`src/rtl/mips_pkg.sv`:
```
// Shared instruction-memory definitions: boot-loader state encoding and memory geometry.
package mips_pkg;

    localparam int INSTR_ADDRWIDTH  = 18;
    localparam int BOOT_VECTOR_ADDR = 0;

    typedef enum logic [2:0] {
        ST_IDLE,
        ST_HDR_PC,
        ST_HDR_LEN,
        ST_DATA,
        ST_CHECK,
        ST_DONE,
        ST_ERROR
    } loader_state_e;

endpackage

```
`src/rtl/imem_loader_if.sv`:
```
// Boot loader bus: host byte stream and control in, instruction memory write port and status out.
interface imem_loader_if
    import mips_pkg::*;
#(
    parameter int ADDRWIDTH = INSTR_ADDRWIDTH
) ();

    logic                 start;
    logic                 in_valid;
    logic [7:0]           in_data;
    logic                 in_ready;
    logic                 mem_write;
    logic [ADDRWIDTH-1:0] mem_addr;
    logic [31:0]          mem_data;
    logic                 hold;
    logic                 done;
    logic                 error;

    // master: the loader itself; slave: host link plus memory/core side
    modport master (
        input  start, in_valid, in_data,
        output in_ready, mem_write, mem_addr, mem_data, hold, done, error
    );

    modport slave (
        output start, in_valid, in_data,
        input  in_ready, mem_write, mem_addr, mem_data, hold, done, error
    );

endinterface

```
`src/rtl/byte_to_word.sv`:
```
// Little-endian byte-to-word assembler: word_valid pulses combinationally with the 4th accepted byte.
module byte_to_word (
    input  logic        clk,
    input  logic        rst,
    input  logic        byte_valid,
    input  logic [7:0]  byte_data,
    output logic [31:0] word,
    output logic        word_valid
);

    logic [1:0]  cnt;
    logic [23:0] sh;

    // Bytes shift in from the top so byte 0 ends up in the low lane.
    always_ff @(posedge clk) begin
        if (rst) begin
            cnt <= '0;
            sh  <= '0;
        end else if (byte_valid) begin
            cnt <= cnt + 2'd1;
            sh  <= {byte_data, sh[23:8]};
        end
    end

    assign word       = {byte_data, sh};
    assign word_valid = byte_valid && (cnt == 2'd3);

endmodule

```
`src/rtl/imem_loader.sv`:
```
// Boot-time instruction memory writer: header (entry PC, count), program image, optional checksum.
// Optional CHECK state enabled by defining IMEM_LOADER_CHECKSUM_EN.
module imem_loader
    import mips_pkg::*;
#(
    parameter int ADDRWIDTH = INSTR_ADDRWIDTH,
    parameter int MAXWORDS  = (2 ** ADDRWIDTH) - 1
) (
    input  logic         clk,
    input  logic         rst,
    imem_loader_if.master bus
);

    localparam logic [31:0]          MAX_W     = 32'(MAXWORDS);
    localparam logic [ADDRWIDTH:0]   MEM_WORDS = {1'b1, {ADDRWIDTH{1'b0}}};
    localparam logic [ADDRWIDTH-1:0] BOOT_ADDR = ADDRWIDTH'(BOOT_VECTOR_ADDR);
`ifdef IMEM_LOADER_CHECKSUM_EN
    localparam bit CHK = 1'b1;
`else
    localparam bit CHK = 1'b0;
`endif

    loader_state_e        state, state_n;
    logic [ADDRWIDTH-1:0] base_q, base_n;
    logic [ADDRWIDTH-1:0] waddr_q, waddr_n;
    logic [ADDRWIDTH-1:0] left_q, left_n;
    logic                 mem_write_q, mem_write_n;
    logic [ADDRWIDTH-1:0] mem_addr_q, mem_addr_n;
    logic [31:0]          mem_data_q, mem_data_n;
    logic                 hold_q, hold_n;
    logic                 done_q, done_n;
    logic                 error_q, error_n;
`ifdef IMEM_LOADER_CHECKSUM_EN
    logic [31:0]          sum_q, sum_n;
`endif

    logic                 in_ready;
    logic                 accept;
    logic [31:0]          word;
    logic                 word_valid;
    logic [ADDRWIDTH:0]   end_w;

    assign in_ready = (state == ST_HDR_PC) || (state == ST_HDR_LEN) ||
                      (state == ST_DATA)   || (state == ST_CHECK);
    assign accept   = bus.in_valid && in_ready;

    byte_to_word u_b2w (
        .clk        (clk),
        .rst        (rst),
        .byte_valid (accept),
        .byte_data  (bus.in_data),
        .word       (word),
        .word_valid (word_valid)
    );

    // One past the last image word; only meaningful once COUNT <= MAXWORDS.
    assign end_w = {1'b0, base_q} + {1'b0, word[ADDRWIDTH-1:0]};

    always_comb begin
        state_n     = state;
        base_n      = base_q;
        waddr_n     = waddr_q;
        left_n      = left_q;
        mem_write_n = 1'b0;
        mem_addr_n  = mem_addr_q;
        mem_data_n  = mem_data_q;
        hold_n      = hold_q;
        done_n      = done_q;
        error_n     = error_q;
`ifdef IMEM_LOADER_CHECKSUM_EN
        sum_n       = sum_q;
`endif
        case (state)
            ST_IDLE: begin
                if (bus.start) state_n = ST_HDR_PC;
            end
            ST_DONE, ST_ERROR: begin
                if (bus.start) begin
                    state_n = ST_HDR_PC;
                    hold_n  = 1'b1;
                    done_n  = 1'b0;
                    error_n = 1'b0;
                end
            end
            ST_HDR_PC: begin
                if (word_valid) begin
                    // Word 0 holds the entry PC, so the image may not start there.
                    if (word[1:0] != 2'b00 || word[ADDRWIDTH+1:2] == '0) begin
                        state_n = ST_ERROR;
                        error_n = 1'b1;
                    end else begin
                        state_n     = ST_HDR_LEN;
                        base_n      = word[ADDRWIDTH+1:2];
                        mem_write_n = 1'b1;
                        mem_addr_n  = BOOT_ADDR;
                        mem_data_n  = word;
`ifdef IMEM_LOADER_CHECKSUM_EN
                        sum_n       = word;
`endif
                    end
                end
            end
            ST_HDR_LEN: begin
                if (word_valid) begin
`ifdef IMEM_LOADER_CHECKSUM_EN
                    sum_n = sum_q + word;
`endif
                    if (word > MAX_W || end_w > MEM_WORDS) begin
                        state_n = ST_ERROR;
                        error_n = 1'b1;
                    end else if (word == '0) begin
                        if (CHK) begin
                            state_n = ST_CHECK;
                        end else begin
                            state_n = ST_DONE;
                            hold_n  = 1'b0;
                            done_n  = 1'b1;
                        end
                    end else begin
                        state_n = ST_DATA;
                        waddr_n = base_q;
                        left_n  = word[ADDRWIDTH-1:0];
                    end
                end
            end
            ST_DATA: begin
                if (word_valid) begin
                    mem_write_n = 1'b1;
                    mem_addr_n  = waddr_q;
                    mem_data_n  = word;
                    waddr_n     = waddr_q + 1'b1;
                    left_n      = left_q - 1'b1;
`ifdef IMEM_LOADER_CHECKSUM_EN
                    sum_n       = sum_q + word;
`endif
                    if (left_q == ADDRWIDTH'(1)) begin
                        if (CHK) begin
                            state_n = ST_CHECK;
                        end else begin
                            state_n = ST_DONE;
                            hold_n  = 1'b0;
                            done_n  = 1'b1;
                        end
                    end
                end
            end
`ifdef IMEM_LOADER_CHECKSUM_EN
            ST_CHECK: begin
                if (word_valid) begin
                    if (word == sum_q) begin
                        state_n = ST_DONE;
                        hold_n  = 1'b0;
                        done_n  = 1'b1;
                    end else begin
                        state_n = ST_ERROR;
                        error_n = 1'b1;
                    end
                end
            end
`endif
            default: state_n = ST_IDLE;
        endcase
    end

    always_ff @(posedge clk) begin
        if (rst) begin
            state       <= ST_IDLE;
            base_q      <= '0;
            waddr_q     <= '0;
            left_q      <= '0;
            mem_write_q <= 1'b0;
            mem_addr_q  <= '0;
            mem_data_q  <= '0;
            hold_q      <= 1'b1;
            done_q      <= 1'b0;
            error_q     <= 1'b0;
`ifdef IMEM_LOADER_CHECKSUM_EN
            sum_q       <= '0;
`endif
        end else begin
            state       <= state_n;
            base_q      <= base_n;
            waddr_q     <= waddr_n;
            left_q      <= left_n;
            mem_write_q <= mem_write_n;
            mem_addr_q  <= mem_addr_n;
            mem_data_q  <= mem_data_n;
            hold_q      <= hold_n;
            done_q      <= done_n;
            error_q     <= error_n;
`ifdef IMEM_LOADER_CHECKSUM_EN
            sum_q       <= sum_n;
`endif
        end
    end

    assign bus.in_ready  = in_ready;
    assign bus.mem_write = mem_write_q;
    assign bus.mem_addr  = mem_addr_q;
    assign bus.mem_data  = mem_data_q;
    assign bus.hold      = hold_q;
    assign bus.done      = done_q;
    assign bus.error     = error_q;

endmodule

```
`src/flat_wrapper.sv`:
```
// flat-port wrapper written by rule: the top's interface ports become plain ports
module imem_loader_flat import mips_pkg::*;
#(
    parameter int ADDRWIDTH = INSTR_ADDRWIDTH,
    parameter int MAXWORDS  = (2 ** ADDRWIDTH) - 1
)
  (clk, rst, bus_start, bus_in_valid, bus_in_data, bus_in_ready, bus_mem_write, bus_mem_addr, bus_mem_data, bus_hold, bus_done, bus_error);
  imem_loader_if #(.ADDRWIDTH(ADDRWIDTH)) bus_i ();
  input  logic clk;
  input  logic rst;
  input wire logic [$bits(bus_i.start)-1:0] bus_start;
  input wire logic [$bits(bus_i.in_valid)-1:0] bus_in_valid;
  input wire logic [$bits(bus_i.in_data)-1:0] bus_in_data;
  output wire logic [$bits(bus_i.in_ready)-1:0] bus_in_ready;
  output wire logic [$bits(bus_i.mem_write)-1:0] bus_mem_write;
  output wire logic [$bits(bus_i.mem_addr)-1:0] bus_mem_addr;
  output wire logic [$bits(bus_i.mem_data)-1:0] bus_mem_data;
  output wire logic [$bits(bus_i.hold)-1:0] bus_hold;
  output wire logic [$bits(bus_i.done)-1:0] bus_done;
  output wire logic [$bits(bus_i.error)-1:0] bus_error;
  assign bus_i.start = bus_start;
  assign bus_i.in_valid = bus_in_valid;
  assign bus_i.in_data = bus_in_data;
  assign bus_in_ready = bus_i.in_ready;
  assign bus_mem_write = bus_i.mem_write;
  assign bus_mem_addr = bus_i.mem_addr;
  assign bus_mem_data = bus_i.mem_data;
  assign bus_hold = bus_i.hold;
  assign bus_done = bus_i.done;
  assign bus_error = bus_i.error;
  imem_loader #(.ADDRWIDTH(ADDRWIDTH), .MAXWORDS(MAXWORDS)) u_core (.clk(clk), .rst(rst), .bus(bus_i));
endmodule
```
`config.mk`:
```
export PLATFORM = ihp-sg13g2
export DESIGN_NAME = imem_loader_flat
export DESIGN_NICKNAME = d
export VERILOG_FILES = /design/src/rtl/mips_pkg.sv /design/src/rtl/imem_loader_if.sv /design/src/rtl/byte_to_word.sv /design/src/rtl/imem_loader.sv /design/src/flat_wrapper.sv
export SDC_FILE = /design/constraint.sdc
export NUM_CORES = 1
export LEC_CHECK = 0
export ABC_CLOCK_PERIOD_IN_PS = 2100
export BUFFER_PORTS_ARGS = -buffer_cell sg13g2_buf_2
export CAP_MARGIN = 20
export CORE_MARGIN = 18
export CORE_UTILIZATION = 35
export CTS_CLUSTER_SIZE = 7
export DETAILED_ROUTE_END_ITERATION = 12
export PLACE_DENSITY = 0.62
export SYNTH_ARGS = -nofsm -noshare
export SYNTH_HDL_FRONTEND = slang
export SYNTH_SLANG_ARGS = --single-unit
```
`constraint.sdc`:
```
create_clock -name clk -period 2.1 [get_ports clk]
set_input_delay 0.42 -clock clk [delete_from_list [all_inputs] [get_ports clk]]
set_output_delay 0.42 -clock clk [all_outputs]
set_load 0.005 [all_outputs]
```
==> results.toml, run 1 <==
[floorplanning]
die-area_sq_um = 64000
die_h_um = 253
die_x_um = 253
io-pin-count = 67
rows = 57
core_area_sq_um = 46600
tapCellCount = 0
start_util = 0.353

[drt]
routed_via_density = 5.88
drc = 0
wl_metal3_um = 18000
dr_total_vias = 9409
first_iter_violations = 509
ant_nets = 0
metal2Wirelength_um = 20700
finalWirelength_um = 40600
first_pass_iters = 4
detail_route.wl_per_cell_um = 25.4
metal4_length_um = 1820

[clocking]
path_clk_slew_ns = 0.03
clockBufferDepth = 3
cts_tree = "done"
htreeDepth = 5
cts.sinks = 137
cts-root-buf = "buf_8"
cts_hold_buf = 0
clock_latency_ns = 0.37
numCtsBuffers = 49

[placed_design]
place_congestion = 0.488
placed_area_sq_um = 18900
dp.cells = 1521
post-dp-hpwl_um = 31600
io_buffer_count = 66

[yosys]
synth_compound_area_frac = 0.174
syn_area_sq_um = 16500
syn_inst = 1175
synth-seq-cells = 137
synth_cell_types = 33
ys.flop_type = "dfrbpq_1"
synth_xor_area_frac = 0.0176
postSynthAreaPerCell_sq_um = 14.0
synthMuxAreaShare = 0.0309
synth_simple_gate_area_frac = 0.284
yosysTopAreaCell = "dfrbpq_1"
ys_seq_area_frac = 0.408
synth_comb_area_leader = "simple AND/OR/NAND/NOR gates"
ys_top_cells_by_area = "dfrbpq_1 (41%), nand2_1 (9.6%), a21oi_1 (8.2%)"
synth-warning-count = 1
synth_top_area_share = 0.408

[critical_path]
timing.rr.end = "u_core.left_q[6]$_SDFFE_PP0P_"
crit_required_ns = 2.34
startpoint_type = "flip-flop"
slowest_delay_ns = 0.22
cp.arrival_ns = 2.50
path_cells = "a22oi_1, o21ai_1, buf_1, a221oi_1, nor3_2, a221oi_1, and4_1, and4_2, buf_1, nand4_1, nand2_2, buf_8, buf_16, mux2_1, o21ai_1"
cp-end-kind = "flip-flop"
r2r_cells = 15
critPathKind = "flip-flop to flip-flop"
cpMaxStageDelayCell = "dfrbpq_2"
path_max_fanout = 8
reg2reg_slack_ns = -0.16
regToRegStartpoint = "u_core.u_b2w.sh[11]$_SDFFE_PP0P_"
cp_top_family = "simple AND/OR/NAND/NOR gates"
worst-path-buf-inv = 4

[cells_and_area]
drive_gt1_frac = 0.137
fin_cells = 1600
mostFrequentLayoutCells = "buf_1 (224), nand2_1 (216), tiehi (137)"
final_nets = 1605
fillers = 2919
layout_commonest_cell = "buf_1"
stdcell_area_sq_um = 21000
area_growth_pct = 27.5
antenna_cells = 0

[sta]
drv_fanout = 1
tightest_slew_ns = 0.377
slew_headroom = 0.850
hold_violations = 0
holdWs_ns = 0.238
fmax_ghz = 0.442
slew_viol_final = 0
timing.final.crit_share = 1.08
setup_viol = 38
rsz0062_at_grt = "true"
skew_ns = 0.0135
setup_ws_ns = -0.164
fin_crit_ns = 2.26

[power_and_ir_drop]
p_seq_frac = 0.477
leakage_uw = 1.70
intPower_uw = 6140
power.switching_uw = 1510
power_density_nw_per_um2 = 365
ir_drop_mv = 6.32
p_comb_frac = 0.094
p_clk_frac = 0.429
switching_share = 0.198

[flow_run]
maxCapViolCount = 0

[min_path]
min_path_type = "primary input to flip-flop"
whs_path_depth = 3
hold-path-endpoint = "u_core.u_b2w.sh[17]$_SDFFE_PP0P_"
hp-start = "bus_in_data[1]"

[global_routing]
antenna_found_initial = 0
grt_pass1_wl_um = 62600
globalRouteOverflowTotal = 0
grt_usage = 0.0832
grt_max_degree = 17
grt_pass1_vias = 9292

[outcome]
status = "complete, but fails checks"
failed_checks = "fanout limit, setup timing"
## stage by stage
stage                     power, uW  setup WS, ns   util  TNS (ns)
after floorplan                4110        0.0896      -         0
after global placement         4350        -0.206  0.406     -5.07
after detailed placement       4340        -0.223  0.406     -5.70
after CTS                      7660        -0.117  0.446     -2.55
after global routing           7910        -0.314  0.450    -10.03
final                          7660        -0.164  0.450     -4.12
## final cells by class
type	count	area, sq um	share of cell area
clock buffer	49	1500	0.0716
clock inverter	9	49.0	0.00233
inverter	22	120	0.00570
multi-input combinational	893	8480	0.404
sequential	137	6730	0.321
tie	137	994	0.0474
timing repair buffer	353	3120	0.148
## how the worst max path moves through the flow
stage | slack, ns | start | endpoint | cells past startpoint
after floorplan | 0.09 | u_core.waddr_q[1]$_SDFFE_PP0P_ | u_core.waddr_q[16]$_SDFFE_PP0P_ | 16
after detailed placement | -0.22 | u_core.base_q[1]$_SDFFE_PP0P_ | u_core.waddr_q[11]$_SDFFE_PP0P_ | 14
after global routing | -0.31 | u_core.u_b2w.sh[10]$_SDFFE_PP0P_ | u_core.waddr_q[13]$_SDFFE_PP0P_ | 14
final | -0.16 | u_core.u_b2w.sh[11]$_SDFFE_PP0P_ | u_core.left_q[6]$_SDFFE_PP0P_ | 15
after CTS | -0.12 | u_core.u_b2w.sh[1]$_SDFFE_PP0P_ | u_core.waddr_q[11]$_SDFFE_PP0P_ | 15
after global placement | -0.21 | u_core.u_b2w.sh[10]$_SDFFE_PP0P_ | u_core.waddr_q[11]$_SDFFE_PP0P_ | 13
## flip-flops by register name, indices dropped and copies added (netlist names)
signal,cells
u_core.u_b2w.sh,24
u_core.bus.mem_write,1
u_core.waddr_q,18
u_core.base_q,18
u_core.bus.mem_data,32
u_core.state,3
u_core.bus.done,1
u_core.bus.error,1
u_core.u_b2w.cnt,2
u_core.bus.hold,1
u_core.bus.mem_addr,18
u_core.left_q,18
## per-layer routing
| metal | vias up | track usage | part of all wire |
|---|---|---|---|
| Metal3 | 262 | 0.133 | 0.44 |
| Metal2 | 4322 | 0.206 | 0.51 |
| Metal4 | 2 | 0.00128 | 0.045 |
| Metal1 | 4823 | - | - |
| Metal5 | - | 0 | 0.000099 |
## power by group through the flow
| stage | Combinational, uW | Clock, uW | Sequential, uW |
|---|---|---|---|
| finish | 716 | 3280 | 3660 |
| CTS | 691 | 3320 | 3650 |
| detailed placement | 662 | 0 | 3680 |
| global placement | 667 | 0 | 3680 |
| floorplan | 453 | 0 | 3660 |
| global route | 791 | 3460 | 3660 |
## worst min-delay path: cells and delay by family
| kind | cells | cell delay (ns) |
|---|---|---|
| buffers and inverters | 1 | 0.07 |
| AOI/OAI and AO/OA | 1 | 0.05 |
| and+or+nand+nor | 1 | 0.03 |
## cell families after synthesis
| logic type | Yosys count |
|---|---|
| xor gates and xnor gates | 20 |
| and+or+nand+nor | 557 |
| DFF | 137 |
| other | 1 |
| muxes | 28 |
| buffers and inverters | 144 |
| AOI/OAI and AO/OA | 288 |
## synth_stat cells (27+ instances only)
| master | count |
|---|---|
| buf_1 | 68 |
| dfrbpq_1 | 137 |
| mux2_1 | 28 |
| a22oi_1 | 42 |
| a21oi_1 | 149 |
| nor3_1 | 27 |
| or2_1 | 29 |
| nand2_1 | 217 |
| nor2_1 | 97 |
| nand3_1 | 38 |
| a21o_1 | 27 |
| nand2b_1 | 47 |
| o21ai_1 | 55 |
## what timing repair did
| action | CTS | global route |
|---|---|---|
| setup endpoints to repair | 39 | 88 |
| gates resized for setup | 41 | 30 |
| setup buffers | 20 | 9 |
| pin swaps | 32 | 22 |
No activity file was read; power rests on OpenSTA's default activity.
==> run 2: changes to the inputs <==
==> constraint.sdc (replaced) <==
create_clock -name clk -period 2.1 [get_ports clk]
set_input_delay 0.105 -clock clk [delete_from_list [all_inputs] [get_ports clk]]
set_output_delay 0.105 -clock clk [all_outputs]
set_load 0.005 [all_outputs]
==> results.toml, run 2 (synthesis results as in run 1) <==
[clocking]
cts_tree = "done"
numCtsBuffers = 49
path_clk_slew_ns = 0.03
htreeDepth = 5
cts-root-buf = "buf_8"
cts.sinks = 137
clockBufferDepth = 3
clock_latency_ns = 0.38

[power_and_ir_drop]
switching_share = 0.199
intPower_uw = 6140
ir_drop_mv = 14.3
p_seq_frac = 0.476
leakage_uw = 1.70
p_comb_frac = 0.094
power.switching_uw = 1520
power_density_nw_per_um2 = 363
p_clk_frac = 0.430

[sta]
fin_crit_ns = 2.25
holdWs_ns = 0.0517
rsz0062_at_grt = "true"
skew_ns = 0.00803
hold_violations = 0
setup_ws_ns = -0.151
drv_fanout = 1
setup-tns-final_ns = -4.26
setup_viol = 38
fmax_ghz = 0.444
timing.final.crit_share = 1.07
tightest_slew_ns = 0.403
slew_headroom = 0.839
slew_viol_final = 0

[placed_design]
placed_area_sq_um = 18900
io_buffer_count = 66
post-dp-hpwl_um = 31900
dp_worst_setup_slack_ns = -0.258
place_congestion = 0.507

[drt]
first_pass_iters = 5
drc = 0
first_iter_violations = 656
ant_nets = 0
finalWirelength_um = 41200
metal2Wirelength_um = 21500
detail_route.wl_per_cell_um = 25.7
wl_metal3_um = 18100
routed_via_density = 5.87
dr_total_vias = 9425
metal4_length_um = 1610

[cells_and_area]
layout_commonest_cell = "buf_1"
drive_gt1_frac = 0.123
final_nets = 1611
largest_register_ffs = 32
stdcell_area_sq_um = 21100
antenna_cells = 0
mostFrequentLayoutCells = "buf_1 (238), nand2_1 (217), tiehi (137)"
area_growth_pct = 28.0

[floorplanning]
die-area_sq_um = 64000
rows = 57
die_h_um = 253
die_x_um = 253
start_util = 0.353
tapCellCount = 0
core_area_sq_um = 46600
io-pin-count = 67

[critical_path]
critPathKind = "flip-flop to flip-flop"
cp-end-kind = "flip-flop"
path_max_fanout = 8
r2r_cells = 15
crit_required_ns = 2.34
reg2reg_slack_ns = -0.15
startpoint_type = "flip-flop"
cp.arrival_ns = 2.49

[global_routing]
grt_max_degree = 17
grt_usage = 0.0844
grt_pass1_vias = 9316
grt_pass1_wl_um = 63400
antenna_found_initial = 0
globalRouteOverflowTotal = 0

[min_path]
whs_path_depth = 3
min_path_type = "primary input to flip-flop"

[outcome]
status = "complete, but fails checks"
failed_checks = "fanout limit, setup timing"

[flow_run]
maxCapViolCount = 0
## run 2: area by class of cell
| cell class | count | area (sq um) |
|---|---|---|
| Fill cell | 2902 | 25600 |
| Multi-Input combinational cell | 893 | 8480 |
| Sequential cell | 137 | 6720 |
| Timing Repair Buffer | 359 | 3210 |
| Clock buffer | 49 | 1500 |
| Tie cell | 137 | 994 |
| Inverter | 22 | 120 |
| Clock inverter | 9 | 49.0 |
## run 2: final timing paths
| check | start | end |
|---|---|---|
| worst max-delay path | u_core.base_q[1]$_SDFFE_PP0P_ | u_core.left_q[9]$_SDFFE_PP0P_ |
| worst min-delay path | bus_start | u_core.bus.error$_SDFFE_PP0P_ |
| worst max register to register | u_core.base_q[1]$_SDFFE_PP0P_ | u_core.left_q[9]$_SDFFE_PP0P_ |
| worst min register to register | u_core.bus.mem_addr[10]$_SDFFE_PP0P_ | u_core.bus.mem_addr[10]$_SDFFE_PP0P_ |
## run 2: repair_timing
action / 4_1_cts / 5_1_grt
endpoints found under the hold margin: 16 / 0
resized for setup: 30 / 23
hold buffers: 8 / 0
pin swaps: 19 / 31
cloned: 0 / 0
setup buffers: 21 / 9
setup endpoints to repair: 39 / 69
## run 2: routing by layer
metal | up-vias | part of all wire | GRT usage
Metal5 | - | 0.000097 | 0
Metal4 | 2 | 0.039 | 0.00223
Metal3 | 248 | 0.44 | 0.133
Metal2 | 4338 | 0.52 | 0.211
Metal1 | 4837 | - | -
## run 2: worst max-delay path, cell delays in order, from the launching register on
cell and delay [ns]:
dfrbpq_2 0.20, a22oi_1 0.07, o21ai_1 0.21, buf_1 0.13, buf_1 0.13, a21o_1 0.13, a21oi_1 0.06, o21ai_1 0.13
and4_1 0.19, and4_2 0.19, nand3_1 0.12, a21oi_2 0.12, buf_8 0.11, buf_16 0.08, mux2_1 0.16, a22oi_1 0.10
## run 2: per-stage QoR
step / total power, uW / cells / util
2_1_floorplan: 4110 / 1311 / -
3_3_place_gp: 4350 / 1516 / 0.405
3_5_place_dp: 4350 / 1516 / 0.405
4_1_cts: 7670 / 1601 / 0.449
5_1_grt: 7900 / 1606 / 0.452
6_report: 7660 / 1606 / 0.452
## run 2: power groups by stage
stage / combinational, uW / sequential (uW) / clock, uW
2_1_floorplan: 453 / 3660 / 0
5_1_grt: 804 / 3650 / 3450
6_report: 720 / 3650 / 3290
4_1_cts: 705 / 3650 / 3320
3_3_place_gp: 671 / 3670 / 0
3_5_place_dp: 678 / 3670 / 0
